### config.mk
export PLATFORM = ihp-sg13g2
export DESIGN_NAME = bin2bcd_disp_flat
export DESIGN_NICKNAME = d
export VERILOG_FILES = /design/src/rtl/bin2bcd_disp_if.sv /design/src/rtl/bin2bcd_disp.sv /design/src/flat_wrapper.sv
export SDC_FILE = /design/constraint.sdc
export NUM_CORES = 1
export LEC_CHECK = 0
export ABC_AREA = 1
export BUFFER_PORTS_ARGS = -buffer_cell sg13g2_buf_2
export CAP_MARGIN = 20
export CORE_UTILIZATION = 60
export DETAILED_ROUTE_END_ITERATION = 10
export PLACE_DENSITY = 0.85
export SLEW_MARGIN = 20
export SYNTH_ARGS = -nofsm -noshare
export SYNTH_HDL_FRONTEND = slang
export SYNTH_SLANG_ARGS = --single-unit
export TNS_END_PERCENT = 20
### constraint.sdc
create_clock -name clk -period 2.1 [get_ports clk]
set_clock_uncertainty 0.1 [all_clocks]
set_input_delay 0.315 -clock clk [delete_from_list [all_inputs] [get_ports clk]]
set_output_delay 0.315 -clock clk [all_outputs]
set_load 0.02 [all_outputs]
### src/rtl/bin2bcd_disp_if.sv
// Request/result bundle between a binary source and the BCD converter feeding
// the seven-segment scan driver.
interface bin2bcd_disp_if #(
    parameter int IN_W   = 27,
    parameter int DIGITS = 8
);
    logic                  start;
    logic [IN_W-1:0]       bin;
    logic [4*DIGITS-1:0]   bcd;
    logic                  busy;
    logic                  done;
    logic                  ovf;

    modport master (output start, bin, input bcd, busy, done, ovf);
    modport slave  (input start, bin, output bcd, busy, done, ovf);
endinterface

### src/rtl/bin2bcd_disp.sv
// Sequential shift-add-3 binary-to-BCD converter, one input bit per clock.
// The bcd/ovf outputs only move on the DONE cycle so a scanned display never shows a partial value.
module bin2bcd_disp #(
    parameter int          IN_W    = 27,
    parameter int          DIGITS  = 8,
    parameter int unsigned MAX_VAL = 99_999_999
) (
    input  logic           clk,
    input  logic           rst_n,
    bin2bcd_disp_if.slave  bus
);
    localparam int              BW      = 4 * DIGITS;
    localparam int              CW      = $clog2(IN_W);
    localparam logic [IN_W-1:0] MAX_BIN = IN_W'(MAX_VAL);
    localparam logic [CW-1:0]   LAST    = CW'(IN_W - 1);

    typedef enum logic [1:0] {IDLE, SHIFT, DONE} state_t;

    state_t          state, state_nxt;
    logic [IN_W-1:0] shreg;
    logic [BW-1:0]   work;
    logic [BW-1:0]   adj;
    logic [CW-1:0]   cnt;
    logic            ovf_n;
    logic [BW-1:0]   bcd_q;
    logic            busy_q;
    logic            done_q;
    logic            ovf_q;

    always_ff @(posedge clk or negedge rst_n) begin
        if (!rst_n) state <= IDLE;
        else        state <= state_nxt;
    end

    always_comb begin
        state_nxt = state;
        case (state)
            IDLE:    if (bus.start) state_nxt = SHIFT;
            SHIFT:   if (cnt == LAST) state_nxt = DONE;
            DONE:    state_nxt = IDLE;
            default: state_nxt = IDLE;
        endcase
    end

    // Nibbles are at most 9 after each shift, so +3 tops out at 4'hC: no inter-nibble carry.
    always_comb begin
        adj = work;
        for (int unsigned i = 0; i < DIGITS; i++) begin
            if (work[4*i +: 4] >= 4'd5) adj[4*i +: 4] = work[4*i +: 4] + 4'd3;
        end
    end

    always_ff @(posedge clk or negedge rst_n) begin
        if (!rst_n) begin
            shreg  <= '0;
            work   <= '0;
            cnt    <= '0;
            ovf_n  <= 1'b0;
            bcd_q  <= '0;
            busy_q <= 1'b0;
            done_q <= 1'b0;
            ovf_q  <= 1'b0;
        end else begin
            done_q <= 1'b0;
            case (state)
                IDLE: begin
                    if (bus.start) begin
                        shreg  <= bus.bin;
                        work   <= '0;
                        cnt    <= '0;
                        ovf_n  <= (bus.bin > MAX_BIN);
                        busy_q <= 1'b1;
                    end
                end
                SHIFT: begin
                    work  <= {adj[BW-2:0], shreg[IN_W-1]};
                    shreg <= {shreg[IN_W-2:0], 1'b0};
                    cnt   <= cnt + 1'b1;
                end
                DONE: begin
                    bcd_q  <= ovf_n ? {DIGITS{4'hE}} : work;
                    ovf_q  <= ovf_n;
                    done_q <= 1'b1;
                    busy_q <= 1'b0;
                end
                default: ;
            endcase
        end
    end

    assign bus.bcd  = bcd_q;
    assign bus.busy = busy_q;
    assign bus.done = done_q;
    assign bus.ovf  = ovf_q;
endmodule
### src/flat_wrapper.sv
// flat-port wrapper written by rule: the top's interface ports become plain ports
module bin2bcd_disp_flat 
#(
    parameter int          IN_W    = 27,
    parameter int          DIGITS  = 8,
    parameter int unsigned MAX_VAL = 99_999_999
)
  (clk, rst_n, bus_start, bus_bin, bus_bcd, bus_busy, bus_done, bus_ovf);
  bin2bcd_disp_if #(.IN_W(IN_W), .DIGITS(DIGITS)) bus_i ();
  input  logic clk;
  input  logic rst_n;
  input wire logic [$bits(bus_i.start)-1:0] bus_start;
  input wire logic [$bits(bus_i.bin)-1:0] bus_bin;
  output wire logic [$bits(bus_i.bcd)-1:0] bus_bcd;
  output wire logic [$bits(bus_i.busy)-1:0] bus_busy;
  output wire logic [$bits(bus_i.done)-1:0] bus_done;
  output wire logic [$bits(bus_i.ovf)-1:0] bus_ovf;
  assign bus_i.start = bus_start;
  assign bus_i.bin = bus_bin;
  assign bus_bcd = bus_i.bcd;
  assign bus_busy = bus_i.busy;
  assign bus_done = bus_i.done;
  assign bus_ovf = bus_i.ovf;
  bin2bcd_disp #(.IN_W(IN_W), .DIGITS(DIGITS), .MAX_VAL(MAX_VAL)) u_core (.clk(clk), .rst_n(rst_n), .bus(bus_i));
endmodule
### ihp-sg13g2_excerpts/config.mk
# From ihp-sg13g2/config.mk (excerpt)
# The design's config.mk overrides what is set with ?=.
export DONT_USE_CELLS += \
sg13g2_lgcp_1 \
sg13g2_sighold \
sg13g2_slgcp_1 \
sg13g2_dfrbp_2
export IO_PLACER_V ?= Metal2
export IO_PLACER_H ?= Metal3
export CORE_MARGIN ?= 17.5
export PLACE_DENSITY ?= 0.65
export MIN_ROUTING_LAYER    ?= Metal2
export MAX_ROUTING_LAYER    ?= Metal5
### ihp-sg13g2_excerpts/tech.lef
# From ihp-sg13g2/lef/sg13g2_tech.lef (excerpt)
LAYER Metal2
  TYPE ROUTING ;
  DIRECTION VERTICAL ;
  PITCH 0.48 ;
  WIDTH 0.20 ;
END Metal2
LAYER Metal3
  TYPE ROUTING ;
  DIRECTION HORIZONTAL ;
  PITCH 0.42 ;
  WIDTH 0.20 ;
END Metal3
LAYER Metal4
  TYPE ROUTING ;
  DIRECTION VERTICAL ;
  PITCH 0.48 ;
  WIDTH 0.20 ;
END Metal4
LAYER Metal5
  TYPE ROUTING ;
  DIRECTION HORIZONTAL ;
  PITCH 0.42 ;
  WIDTH 0.20 ;
END Metal5
# From ihp-sg13g2/lef/sg13g2_stdcell.lef (excerpt)
SITE CoreSite
  CLASS CORE ;
  SIZE 0.48 BY 3.78 ;
END CoreSite
### ihp-sg13g2_excerpts/setRC.tcl
# From ihp-sg13g2/setRC.tcl (excerpt)
# kohm/um and pF/um, for estimates until the routed wires are extracted.
set_layer_rc -layer Metal2 -resistance 2.53519E-03 -capacitance 1.69121E-04
set_layer_rc -layer Metal3 -resistance 1.54329E-03 -capacitance 1.82832E-04
set_layer_rc -layer Metal4 -resistance 6.31424E-04 -capacitance 1.66454E-04
set_layer_rc -layer Metal5 -resistance 6.84051E-04 -capacitance 8.57431E-05
set_wire_rc -signal -resistance 2.07259E-03 -capacitance 1.73072E-04
set_wire_rc -clock -resistance 2.48603E-03 -capacitance 1.44812E-04
### ihp-sg13g2_excerpts/cells.lib
/* Excerpt of the cell library that the flow read, with its values unchanged. It holds, for a
   selection of cell families, the type with the most instances after synthesis (run 1). It also
   covers part of the worst setup path after synthesis (run 1). Delay tables are given for some arcs
   of that path, cut to the rows and columns near its slews and loads. Other cells, attributes and
   tables are omitted. */
/* ihp-sg13g2/lib/sg13g2_stdcell_typ_1p20V_25C.lib */
library (sg13g2_stdcell_typ_1p20V_25C) {
  delay_model : table_lookup;
  capacitive_load_unit (1,pf);
  leakage_power_unit : "1pW";
  time_unit : "1ns";
  voltage_unit : "1V";
  nom_temperature : 25;
  nom_voltage : 1.2;
  operating_conditions (sg13g2_stdcell_typ_1p20V_25C) {
    process : 1;
    temperature : 25;
    voltage : 1.2;
  }
  lu_table_template (TIMING_DELAY_7x7ds1) {
    variable_1 : input_net_transition;
    variable_2 : total_output_net_capacitance;
  }
  cell (sg13g2_a22oi_1) {
    area : 10.8486;
    cell_leakage_power : 138.865;
    pin (Y) {
      direction : "output";
      function : "!((A1*A2)+(B1*B2))";
      max_capacitance : 0.3;
    }
    pin (A1) {
      direction : "input";
      capacitance : 0.00310361;
    }
    pin (A2) {
      direction : "input";
      capacitance : 0.00309569;
    }
    pin (B1) {
      direction : "input";
      capacitance : 0.00303787;
    }
    pin (B2) {
      direction : "input";
      capacitance : 0.00301539;
    }
  }
  cell (sg13g2_buf_8) {
    area : 23.5872;
    pin (X) {
      direction : "output";
      function : "A";
      max_capacitance : 2.4;
      timing () {
        related_pin : "A";
        timing_sense : positive_unate;
        timing_type : combinational;
        cell_rise (TIMING_DELAY_7x7ds1) {
          index_1 ("0.0186, 0.0966");
          index_2 ("0.001, 0.1872");
          values ( \
            "0.0558704, 0.128711", \
            "0.0936785, 0.167695" \
          );
        }
        cell_fall (TIMING_DELAY_7x7ds1) {
          index_1 ("0.0186, 0.0966, 0.174");
          index_2 ("0.001, 0.1872");
          values ( \
            "0.0630408, 0.128584", \
            "0.100198, 0.166951", \
            "0.124937, 0.193854" \
          );
        }
      }
    }
    pin (A) {
      direction : "input";
      capacitance : 0.00856578;
    }
  }
  cell (sg13g2_dfrbpq_1) {
    area : 48.9888;
    cell_leakage_power : 510.516;
    pin (Q) {
      direction : "output";
      function : "IQ";
      max_capacitance : 0.3;
    }
    pin (CLK) {
      direction : "input";
      capacitance : 0.00276968;
    }
    pin (D) {
      direction : "input";
      capacitance : 0.00141962;
    }
    pin (RESET_B) {
      direction : "input";
      capacitance : 0.00508666;
    }
    ff (IQ,IQN) {
      clear : "RESET_B'";
      clocked_on : "CLK";
      next_state : "D";
    }
  }
  cell (sg13g2_inv_1) {
    area : 5.4432;
    cell_leakage_power : 63.0032;
    pin (Y) {
      direction : "output";
      function : "!(A)";
      max_capacitance : 0.3;
    }
    pin (A) {
      direction : "input";
      capacitance : 0.00286745;
    }
  }
  cell (sg13g2_nand2_1) {
    area : 7.2576;
    cell_leakage_power : 81.2456;
    pin (Y) {
      direction : "output";
      function : "!(A*B)";
      max_capacitance : 0.3;
    }
    pin (A) {
      direction : "input";
      capacitance : 0.00288593;
    }
    pin (B) {
      direction : "input";
      capacitance : 0.00297812;
    }
  }
  cell (sg13g2_nand2_2) {
    area : 10.8864;
    pin (Y) {
      direction : "output";
      function : "!(A*B)";
      max_capacitance : 0.6;
      timing () {
        related_pin : "B";
        timing_sense : negative_unate;
        timing_type : combinational;
        cell_rise (TIMING_DELAY_7x7ds1) {
          index_1 ("0.0186, 0.0966");
          index_2 ("0.001, 0.0468");
          values ( \
            "0.0246127, 0.0903247", \
            "0.0487727, 0.133504" \
          );
        }
        cell_fall (TIMING_DELAY_7x7ds1) {
          index_1 ("0.0186, 0.0966");
          index_2 ("0.001, 0.0468");
          values ( \
            "0.0335398, 0.133185", \
            "0.0573555, 0.170153" \
          );
        }
      }
    }
    pin (A) {
      direction : "input";
      capacitance : 0.00559162;
    }
    pin (B) {
      direction : "input";
      capacitance : 0.00571313;
    }
  }
  cell (sg13g2_o21ai_1) {
    area : 9.072;
    cell_leakage_power : 126.64;
    pin (Y) {
      direction : "output";
      function : "!((A1+A2)*B1)";
      max_capacitance : 0.3;
      timing () {
        related_pin : "A2";
        timing_sense : negative_unate;
        timing_type : combinational;
        cell_rise (TIMING_DELAY_7x7ds1) {
          index_1 ("0.0186, 0.0966");
          index_2 ("0.001, 0.0234");
          values ( \
            "0.0584838, 0.216364", \
            "0.0878974, 0.251992" \
          );
        }
      }
    }
    pin (A1) {
      direction : "input";
      capacitance : 0.00337155;
    }
    pin (A2) {
      direction : "input";
      capacitance : 0.0033406;
    }
    pin (B1) {
      direction : "input";
      capacitance : 0.00320963;
    }
  }
}
# Cells and area after synthesis (run 1), for the excerpt's cell types
# synth_cell_usage
lib_cell	n	total_area_um2
nand2_1	121	878.2
dfrbpq_1	102	4996.9
inv_1	75	408.2
o21ai_1	62	562.5
a22oi_1	50	542.4
buf_8	10	235.9
nand2_2	10	108.9
types not in the excerpt (18)	109	1130.4
total	539	8863.3

# Slew, load and delay along the worst setup path after synthesis (run 1)
# No wires, ideal clock.
# synth_launch
path_kind	input -> register
port_arrival_ns	0.3150
# synth_arcs
lib_cell	arc	edges	in_slew_ns	fanout	load_cap_pF	cell_delay_ns
nand2_2	B->Y	fall->rise	0.0000	1	0.0087	0.0292
buf_8	A->X	rise->rise	0.0296	10	0.0382	0.0758
nand2_2	B->Y	rise->fall	0.0328	2	0.0194	0.0790
buf_8	A->X	fall->fall	0.0692	10	0.0365	0.0998
buf_8	A->X	fall->fall	0.0307	10	0.0315	0.0796
o21ai_1	A2->Y	fall->rise	0.0277	1	0.0014	0.0648
# synth_capture
t_arrival_ns	0.7431
t_required_ns	1.8734
path_slack_ns	1.1303

==> impl_metrics.ini, run 1 <==
[clocking]
cts_resized = 0
hold_buffers = 0
cts_made_buffers = 17
clock_path_buffers = 2
clock_latency_ns = 0.34
cts_setup_buffers = 0
clk_pin_slew_worst_paths_ns = 0.04
htreeDepth = 4
cts_root_buf = buf_4
tritoncts = done
numClockSinks = 102

[final_layout]
final_cell_area_um2 = 9861
layout-drive-gt1-share_pct = 18.26
layout_commonest_cell = nand2_1
final_util_pct = 69.57
nNetsFinal = 679
antenna_cells = 0
area_growth_pct = 11.24
fillers = 647
most-common-layout-cells = 121 x nand2_1, 102 x dfrbpq_1, 85 x inv_1

[worst_setup_path]
crit_chain = inv_2, nor2_2, buf_1, buf_1, buf_1, nand3b_1, o21ai_1
slowest_stage = dfrbpq_1
cpMostUsedCell = buf_1
critical_path_arrival_ns = 1.57
crit_path_end_kind = flop
crit_type = flop to flop
crit_fanout = 8
cpPeakStageDelay_ns = 0.24
start_kind = flop
cp.required_ns = 2.21

[floorplanning]
start_util_pct = 62.54
placeableCoreArea_um2 = 14170
dieArea_um2 = 24510
io_pins = 65
fp.dieW_um = 156.6
fp-row-count = 31
taps = 0
dieHeight_um = 156.6

[synth]
yosysSeqAreaShare_pct = 56.38
synth_fp_nets = 569
synth-seq-cells = 102
synth_ff_type = dfrbpq_1
syn_area_per_cell_um2 = 16.45
yosysWarnings = 1
ys_types = 25
synth_area_um2 = 8865
netlist_instances = 539

[pwr]
clkPwrFrac_pct = 15.2
switching_share_pct = 28.50
p_seq_share_pct = 57.6
totalPowerFinal_w = 0.007008
pwr-share-comb_pct = 27.2
peakVddDrop_mv = 8.825
power_density_nw_per_um2 = 710.7
power_switching_w = 0.001997
p_int_w = 0.005010
p_leak_nw = 333.4

[route]
drt_iter0_markers = 343
vias_per_cell = 6.294
post_drt_wl_per_cell_um = 23.97
totalWireLength_um = 15750
num_vias = 4135
dr.pass1.iters = 5
drc = 0
antenna_left = 0

[sta]
rsz0062_at_grt = no
setup_violations = 0
drv_fanout = 1
hold_viol_final = 0
timing.final.crit_period_ns = 1.461
tightest_slew_ns = 0.2404
max-slew-margin-rel_pct = 90.41
drv_slew = 0
fin_crit_sh_pct = 69.56
setup_tns_ns = 0
fmax_mhz = 684.5

[global_routing]
grt_max_degree = 17
gr-total-overflow = 0
grt_use_total_pct = 9.079
grt_pass1_vias = 4152
grt_pass1_wl_um = 25930
antenna_found_initial = 0

[hold_path]
hold_path.class = input port to flop

[placed_design]
gp_congestion = 0.5121
dpl_cell_area_um2 = 9415
dp_hpwl_um = 11950
port_buffers = 64

[job]
maxCapViolations = 0

[outcome]
violations = fanout limit
status = finished, violations left
## cell families (layout without fill, tap and decap cells)
family / count (synthesis) / count (layout) / synth area share, %
compound gates: 130 / 130 / 14.45
simple gates: 179 / 179 / 16.42
flops: 102 / 102 / 56.38
buf+inv: 120 / 238 / 11.44
xor+xnor: 8 / 8 / 1.310
## cells in the mapped netlist, types with 8 or more instances
library cell | n | area [µm²]
nand2_1 | 121 | 878.2
dfrbpq_1 | 102 | 4997
inv_1 | 75 | 408.2
o21ai_1 | 62 | 562.5
a22oi_1 | 50 | 542.4
nand3_1 | 23 | 208.7
a21oi_1 | 15 | 136.1
inv_2 | 11 | 79.83
buf_8 | 10 | 235.9
nand2_2 | 10 | 108.9
buf_2 | 9 | 81.65
inv_4 | 8 | 87.09
nand3b_1 | 8 | 101.6
xnor2_1 | 8 | 116.1
## flip-flops by register name, indices dropped and copies added, names as in the netlist
signal	cells
u_core.shreg	27
u_core.state	2
u_core.cnt	5
u_core.ovf_n	1
u_core.bus.done	1
u_core.bus.busy	1
u_core.bus.bcd	32
u_core.work	32
u_core.bus.ovf	1
## path summary, 6_finish.rpt
check	slack, ns	cells past startpoint	to	from
max in group asynchronous	1.21	4	u_core.shreg[10]	rst_n
min in group asynchronous	0.10	1	u_core.shreg[13]	rst_n
setup / recovery	0.64	7	u_core.work[23]	u_core.state[0]
hold reg to reg	0.19	2	u_core.bus.bcd[4]	u_core.bus.bcd[4]
hold / removal	0.05	3	u_core.shreg[0]	bus_bin[0]
setup reg to reg	0.64	7	u_core.work[23]	u_core.state[0]
## power by group through the flow
stage | clock network (W) | logic (W) | registers, W
2_1_floorplan | 0 | 0.00142 | 0.00404
3_3_place_gp | 0 | 0.00177 | 0.00403
3_5_place_dp | 0 | 0.00188 | 0.00406
4_1_cts | 0.00108 | 0.00190 | 0.00404
5_1_grt | 0.00115 | 0.00215 | 0.00410
6_report | 0.00106 | 0.00191 | 0.00404
## worst max-delay path, delay by kind of cell, from the launching register on
kind,cells,cell delay (ns)
AO/OA/AOI/OAI,1,0.05
buffers and inverters,4,0.62
flip-flops,1,0.24
AND/OR/NAND/NOR,2,0.33
## metal layers
metal	vias to the layer above	track usage (%)	routed length (µm)
Metal1	2073	-	-
Metal4	0	0.05601	697
Metal5	-	0	0
Metal3	149	13.73	6883
Metal2	1913	23.64	8166
## per-stage QoR
| step | std cells | setup WS [ns] | hold WS, ns |
|---|---|---|---|
| final | 657 | 0.6391 | 0.04502 |
| after global routing | 657 | 0.5299 | 0.03406 |
| after CTS | 657 | 0.6525 | 0.03083 |
| after detailed placement | 630 | 0.6695 | 0.1846 |
| after global placement | 630 | 0.7519 | 0.1772 |
| after floorplan | 539 | 1.130 | 0.1614 |
## final cells by class
type | instances | area, µm² | share of cell area, %
multi-input cells | 317 | 2854 | 28.94
repair buffers | 116 | 970.7 | 9.844
flip-flops and latches | 102 | 4997 | 50.67
clock inverters | 10 | 54.43 | 0.5520
clock buffers | 17 | 391.9 | 3.974
inverters | 95 | 593.3 | 6.017
Note: power is estimated with default switching activity, not from simulation.
==> run 2, diff against run 1 <==
--- a/config.mk
+++ b/config.mk
@@ -8,9 +8,9 @@
 export ABC_AREA = 1
 export BUFFER_PORTS_ARGS = -buffer_cell sg13g2_buf_2
 export CAP_MARGIN = 20
-export CORE_UTILIZATION = 60
+export CORE_UTILIZATION = 52
 export DETAILED_ROUTE_END_ITERATION = 10
-export PLACE_DENSITY = 0.85
+export PLACE_DENSITY = 0.78
 export SLEW_MARGIN = 20
 export SYNTH_ARGS = -nofsm -noshare
 export SYNTH_HDL_FRONTEND = slang
==> constraint.sdc (replaced) <==
create_clock -name clk -period 1.3 [get_ports clk]
set_clock_uncertainty 0.1 [all_clocks]
set_input_delay 0.195 -clock clk [delete_from_list [all_inputs] [get_ports clk]]
set_output_delay 0.195 -clock clk [all_outputs]
set_load 0.02 [all_outputs]
==> run 2 against run 1 <==
The run still ends with fanout limit unresolved. Die area grew 12%. Total power rose by 61%. First-iteration DRC count decreased by 48%. Non-clock buffer count rose by 25. Register-to-register slack got worse by 0.53 ns. Highest routed layer is now Metal5. Wire length fell by 2.0%.
==> impl_metrics.ini, run 2 (synthesis gave the netlist of run 1 again) <==
[outcome]
status = finished, violations left
violations = fanout limit

[clocking]
cts_root_buf = buf_4
clock_latency_ns = 0.34
tritoncts = done
htreeDepth = 4
cts_made_buffers = 17
clock_path_buffers = 2
numClockSinks = 102
cts_setup_buffers = 0
clk_pin_slew_worst_paths_ns = 0.04

[sta]
timing.final.crit_period_ns = 1.189
hold_viol_final = 0
setup_tns_ns = 0
fmax_mhz = 841.2
tightest_slew_ns = 0.2317
rsz0062_at_grt = no
drv_fanout = 1
max-slew-margin-rel_pct = 90.76
setup_violations = 0
holdWs_ns = 0.01285
fin_crit_sh_pct = 91.44
drv_slew = 0

[route]
totalWireLength_um = 15430
drc = 0
num_vias = 4016
dr.pass1.iters = 5
antenna_left = 0
post_drt_wl_per_cell_um = 22.63
vias_per_cell = 5.889
drt_iter0_markers = 178

[floorplanning]
dieHeight_um = 165.6
fp-row-count = 34
start_util_pct = 53.03
fp.dieW_um = 165.6
placeableCoreArea_um2 = 16720
io_pins = 65
dieArea_um2 = 27410
taps = 0

[final_layout]
nNetsFinal = 704
antenna_cells = 0
most-common-layout-cells = 121 x nand2_1, 102 x dfrbpq_1, 85 x inv_1
layout-drive-gt1-share_pct = 18.62
layout_commonest_cell = nand2_1
area_growth_pct = 15.47
final_util_pct = 61.23

[placed_design]
gp_congestion = 0.5061
port_buffers = 64
dp_hpwl_um = 11910

[worst_setup_path]
critical_path_arrival_ns = 1.30
rr_startpoint = u_core.state[0]
setup.worst_path.start = u_core.state[0]
cp.required_ns = 1.41
crit_fanout = 8
start_kind = flop
crit_type = flop to flop
crit_path_end_kind = flop

[global_routing]
gr-total-overflow = 0
grt_use_total_pct = 8.059
grt_pass1_wl_um = 25420
grt_max_degree = 17
grt_pass1_vias = 4113
antenna_found_initial = 0

[hold_path]
hold_path.class = input port to flop
min_from = bus_bin[14]

[pwr]
clkPwrFrac_pct = 15.1
p_leak_nw = 473.5
p_int_w = 0.008136
p_seq_share_pct = 57.6
power_switching_w = 0.003172
power_density_nw_per_um2 = 1105
switching_share_pct = 28.05
pwr-share-comb_pct = 27.3
peakVddDrop_mv = 26.26

[job]
maxCapViolations = 0
-- run 2: layer usage --
layer	wire, µm	up-vias	GRT usage [%]
Metal3	6582	75	11.59
Metal1	-	2126	-
Metal4	288	4	0.2360
Metal5	21	-	0
Metal2	8541	1811	21.54
-- run 2: power groups by stage --
stage / sequential, W / combinational [W] / clock, W
final: 0.00651 / 0.00309 / 0.00171
after global routing: 0.00661 / 0.00352 / 0.00185
after CTS: 0.00651 / 0.00309 / 0.00174
after detailed placement: 0.00655 / 0.00303 / 0
after global placement: 0.00651 / 0.00287 / 0
after floorplan: 0.00653 / 0.00229 / 0
-- run 2: final timing paths --
path,end,slack (ns),cells after the start
max in group asynchronous,u_core.bus.bcd[19],0.68,3
hold reg to reg,u_core.bus.ovf,0.19,2
setup / recovery,u_core.shreg[7],0.11,6
setup reg to reg,u_core.shreg[7],0.11,6
min in group asynchronous,u_core.shreg[10],0.02,1
hold / removal,u_core.shreg[14],0.01,3
-- run 2: critical path: stages, from the launching register on --
cell	delay, ns
dfrbpq_1	0.22
inv_2	0.04
nor2_2	0.17
buf_2	0.18
buf_1	0.17
nand2_1	0.09
a22oi_1	0.10
-- run 2: repair_timing --
item / CTS / global route
hold buffers: 18 / 1
gates resized for setup: 0 / 0
endpoints found under the setup margin: 0 / 0
endpoints found under the hold margin: 18 / 1
-- run 2: cell type report --
cell class | instances | area (µm²)
flip-flops and latches | 102 | 4997
clock buffers | 17 | 391.9
repair buffers | 141 | 1346
inverters | 95 | 593.3
fillers | 837 | 6481
multi-input cells | 317 | 2854
clock inverters | 10 | 54.43
-- run 2: per-stage QoR --
stage	worst slack [ns]	power, W	area [µm²]	std cells
2_1_floorplan	0.3845	0.008822	8865	539
3_3_place_gp	0.1784	0.009384	9480	636
3_5_place_dp	0.1262	0.009586	9480	636
4_1_cts	0.1152	0.01133	10220	681
5_1_grt	0.0005875	0.01197	10240	682
6_report	0.1113	0.01131	10240	682
==> run 3, diff against run 2 <==
--- a/config.mk
+++ b/config.mk
@@ -11,6 +11,7 @@
 export CORE_UTILIZATION = 52
 export DETAILED_ROUTE_END_ITERATION = 10
 export PLACE_DENSITY = 0.78
+export RECOVER_POWER = 100
 export SLEW_MARGIN = 20
 export SYNTH_ARGS = -nofsm -noshare
 export SYNTH_HDL_FRONTEND = slang
==> run 3 against run 2 <==
Global-route usage is the same. Critical path type unchanged. Largest cell class unchanged. The run still ends with fanout limit unresolved. Cell count did not move. Non-clock buffer count did not move. Largest power group unchanged. Critical endpoint unchanged. First-iteration DRC count rose by 16%.
==> impl_metrics.ini, run 3 (synthesis gave the netlist of run 1 again) <==
[sta]
fin_crit_sh_pct = 90.06
rsz0062_at_grt = no
timing.final.crit_period_ns = 1.171
tightest_slew_ns = 0.2300
setup_violations = 0
setup_tns_ns = 0
hold_viol_final = 0
max-slew-margin-rel_pct = 90.83
fmax_mhz = 854.1
drv_fanout = 1
drv_slew = 0

[final_layout]
nNetsFinal = 704
antenna_cells = 0
final-seq-area_um2 = 4997
most-common-layout-cells = 122 x nand2_1, 102 x dfrbpq_1, 91 x buf_1
area_growth_pct = 14.18
multi_input_area_um2 = 2843
layout-drive-gt1-share_pct = 11.29
layout_commonest_cell = nand2_1
fillers = 861
final_util_pct = 60.55

[global_routing]
grt_use_metal2_pct = 21.54
grt_use_total_pct = 8.059
grt_pass1_vias = 4113
grt_busiest_layer = Metal2
metal3_usage_pct = 11.59
grt_pass1_wl_um = 25420
gr-total-overflow = 0
antenna_found_initial = 0
grtUsagemetal4_pct = 0.2360
grt_max_degree = 17

[worst_setup_path]
cp.required_ns = 1.41
reg2regPathDepth = 6
critical_path.top_delay_family = buffers and inverters
cpPeakStageDelay_ns = 0.19
critical_path_arrival_ns = 1.28
crit_chain = inv_1, nor2_2, buf_2, buf_1, nand2_1, a22oi_1
crit_type = flop to flop
start_kind = flop
crit_path_end_kind = flop
path_buf_inv = 3
path_depth = 6
crit_fanout = 8
slowest_stage = dfrbpq_1

[pwr]
p_leak_nw = 473.6
p_int_w = 0.008084
p_seq_share_pct = 57.8
peakVddDrop_mv = 26.25
switching_share_pct = 28.06
power_density_nw_per_um2 = 1110
clkPwrFrac_pct = 15.2
pwr-share-comb_pct = 27.0
power_switching_w = 0.003153

[placed_design]
port_buffers = 64
dp_hpwl_um = 11910
gp_congestion = 0.5061

[route]
drc = 0
vias_per_cell = 5.872
num_vias = 4005
antenna_left = 0
post_drt_wl_per_cell_um = 22.50
drt_iter0_markers = 206
dr.pass1.iters = 5
totalWireLength_um = 15340

[job]
maxCapViolations = 0

[clocking]
htreeDepth = 4
tritoncts = done
clock_path_buffers = 2
clk_pin_slew_worst_paths_ns = 0.04
clock_latency_ns = 0.34
cts_made_buffers = 17
numClockSinks = 102
cts_resized = 0
cts_setup_buffers = 0
cts_root_buf = buf_4

[outcome]
status = finished, violations left
violations = fanout limit

[hold_path]
hold_depth = 3
hold_path.class = input port to flop

[floorplanning]
fp.dieW_um = 165.6
taps = 0
io_pins = 65
placeableCoreArea_um2 = 16720
dieHeight_um = 165.6
start_util_pct = 53.03
dieArea_um2 = 27410
fp-row-count = 34
## run 3: cell types whose count changed in the layout (fill, tap and decap cells not counted)
cell	before	now
buf_1	47	91
buf_2	74	31
buf_8	17	16
inv_1	85	88
inv_2	11	9
inv_4	8	7
nand2_1	121	122
nand2_2	10	9
nor2_1	5	7
nor2_2	5	3
## run 3: path summary, 6_finish.rpt
kind	start	slack (ns)	end
max	u_core.state[0]	0.13	u_core.shreg[7]
min	bus_bin[14]	0.01	u_core.shreg[14]
max reg2reg	u_core.state[0]	0.13	u_core.shreg[7]
min reg2reg	u_core.bus.ovf	0.19	u_core.bus.ovf
max in group asynchronous	rst_n	0.48	u_core.work[31]
min in group asynchronous	rst_n	0.09	u_core.shreg[10]
## run 3: per-layer routing
layer,up-vias,wire (µm)
Metal4,4,304
Metal2,1798,8453
Metal1,2126,-
Metal5,-,21
Metal3,77,6562
## run 3: what timing repair did
action / 4_1_cts / 5_1_grt
endpoints found under the hold margin: 18 / 1
endpoints found under the setup margin: 0 / 0
hold buffers: 18 / 1
## run 3: final cells by class
| type | instances | area share [%] |
|---|---|---|
| clock buffers | 17 | 3.872 |
| multi-input cells | 317 | 28.09 |
| repair buffers | 141 | 12.37 |
| clock inverters | 10 | 0.5377 |
| inverters | 95 | 5.772 |
| flip-flops and latches | 102 | 49.36 |
## run 3: power by group through the flow
stage	registers (W)	clock network (W)	logic, W
after global placement	0.00651	0	0.00287
after global routing	0.00660	0.00185	0.00346
after floorplan	0.00653	0	0.00229
after CTS	0.00651	0.00174	0.00309
after detailed placement	0.00655	0	0.00303
final	0.00650	0.00171	0.00303
## run 3: stage by stage
step / hold WS [ns] / instance area, µm² / setup slack, ns / std cells / total power [W]
floorplan: 0.1614 / 8865 / 0.3845 / 539 / 0.008822
global route: 0.01073 / 10120 / 0.01717 / 682 / 0.01191
finish: 0.01246 / 10120 / 0.1292 / 682 / 0.01124
CTS: 0.002596 / 10220 / 0.1152 / 681 / 0.01133
detailed placement: 0.1793 / 9480 / 0.1262 / 636 / 0.009586
global placement: 0.1717 / 9480 / 0.1784 / 636 / 0.009384
## run 3: worst min-delay path: stages
cell and delay, ns:
buf_2 0.06, o21ai_1 0.07, a22oi_1 0.06
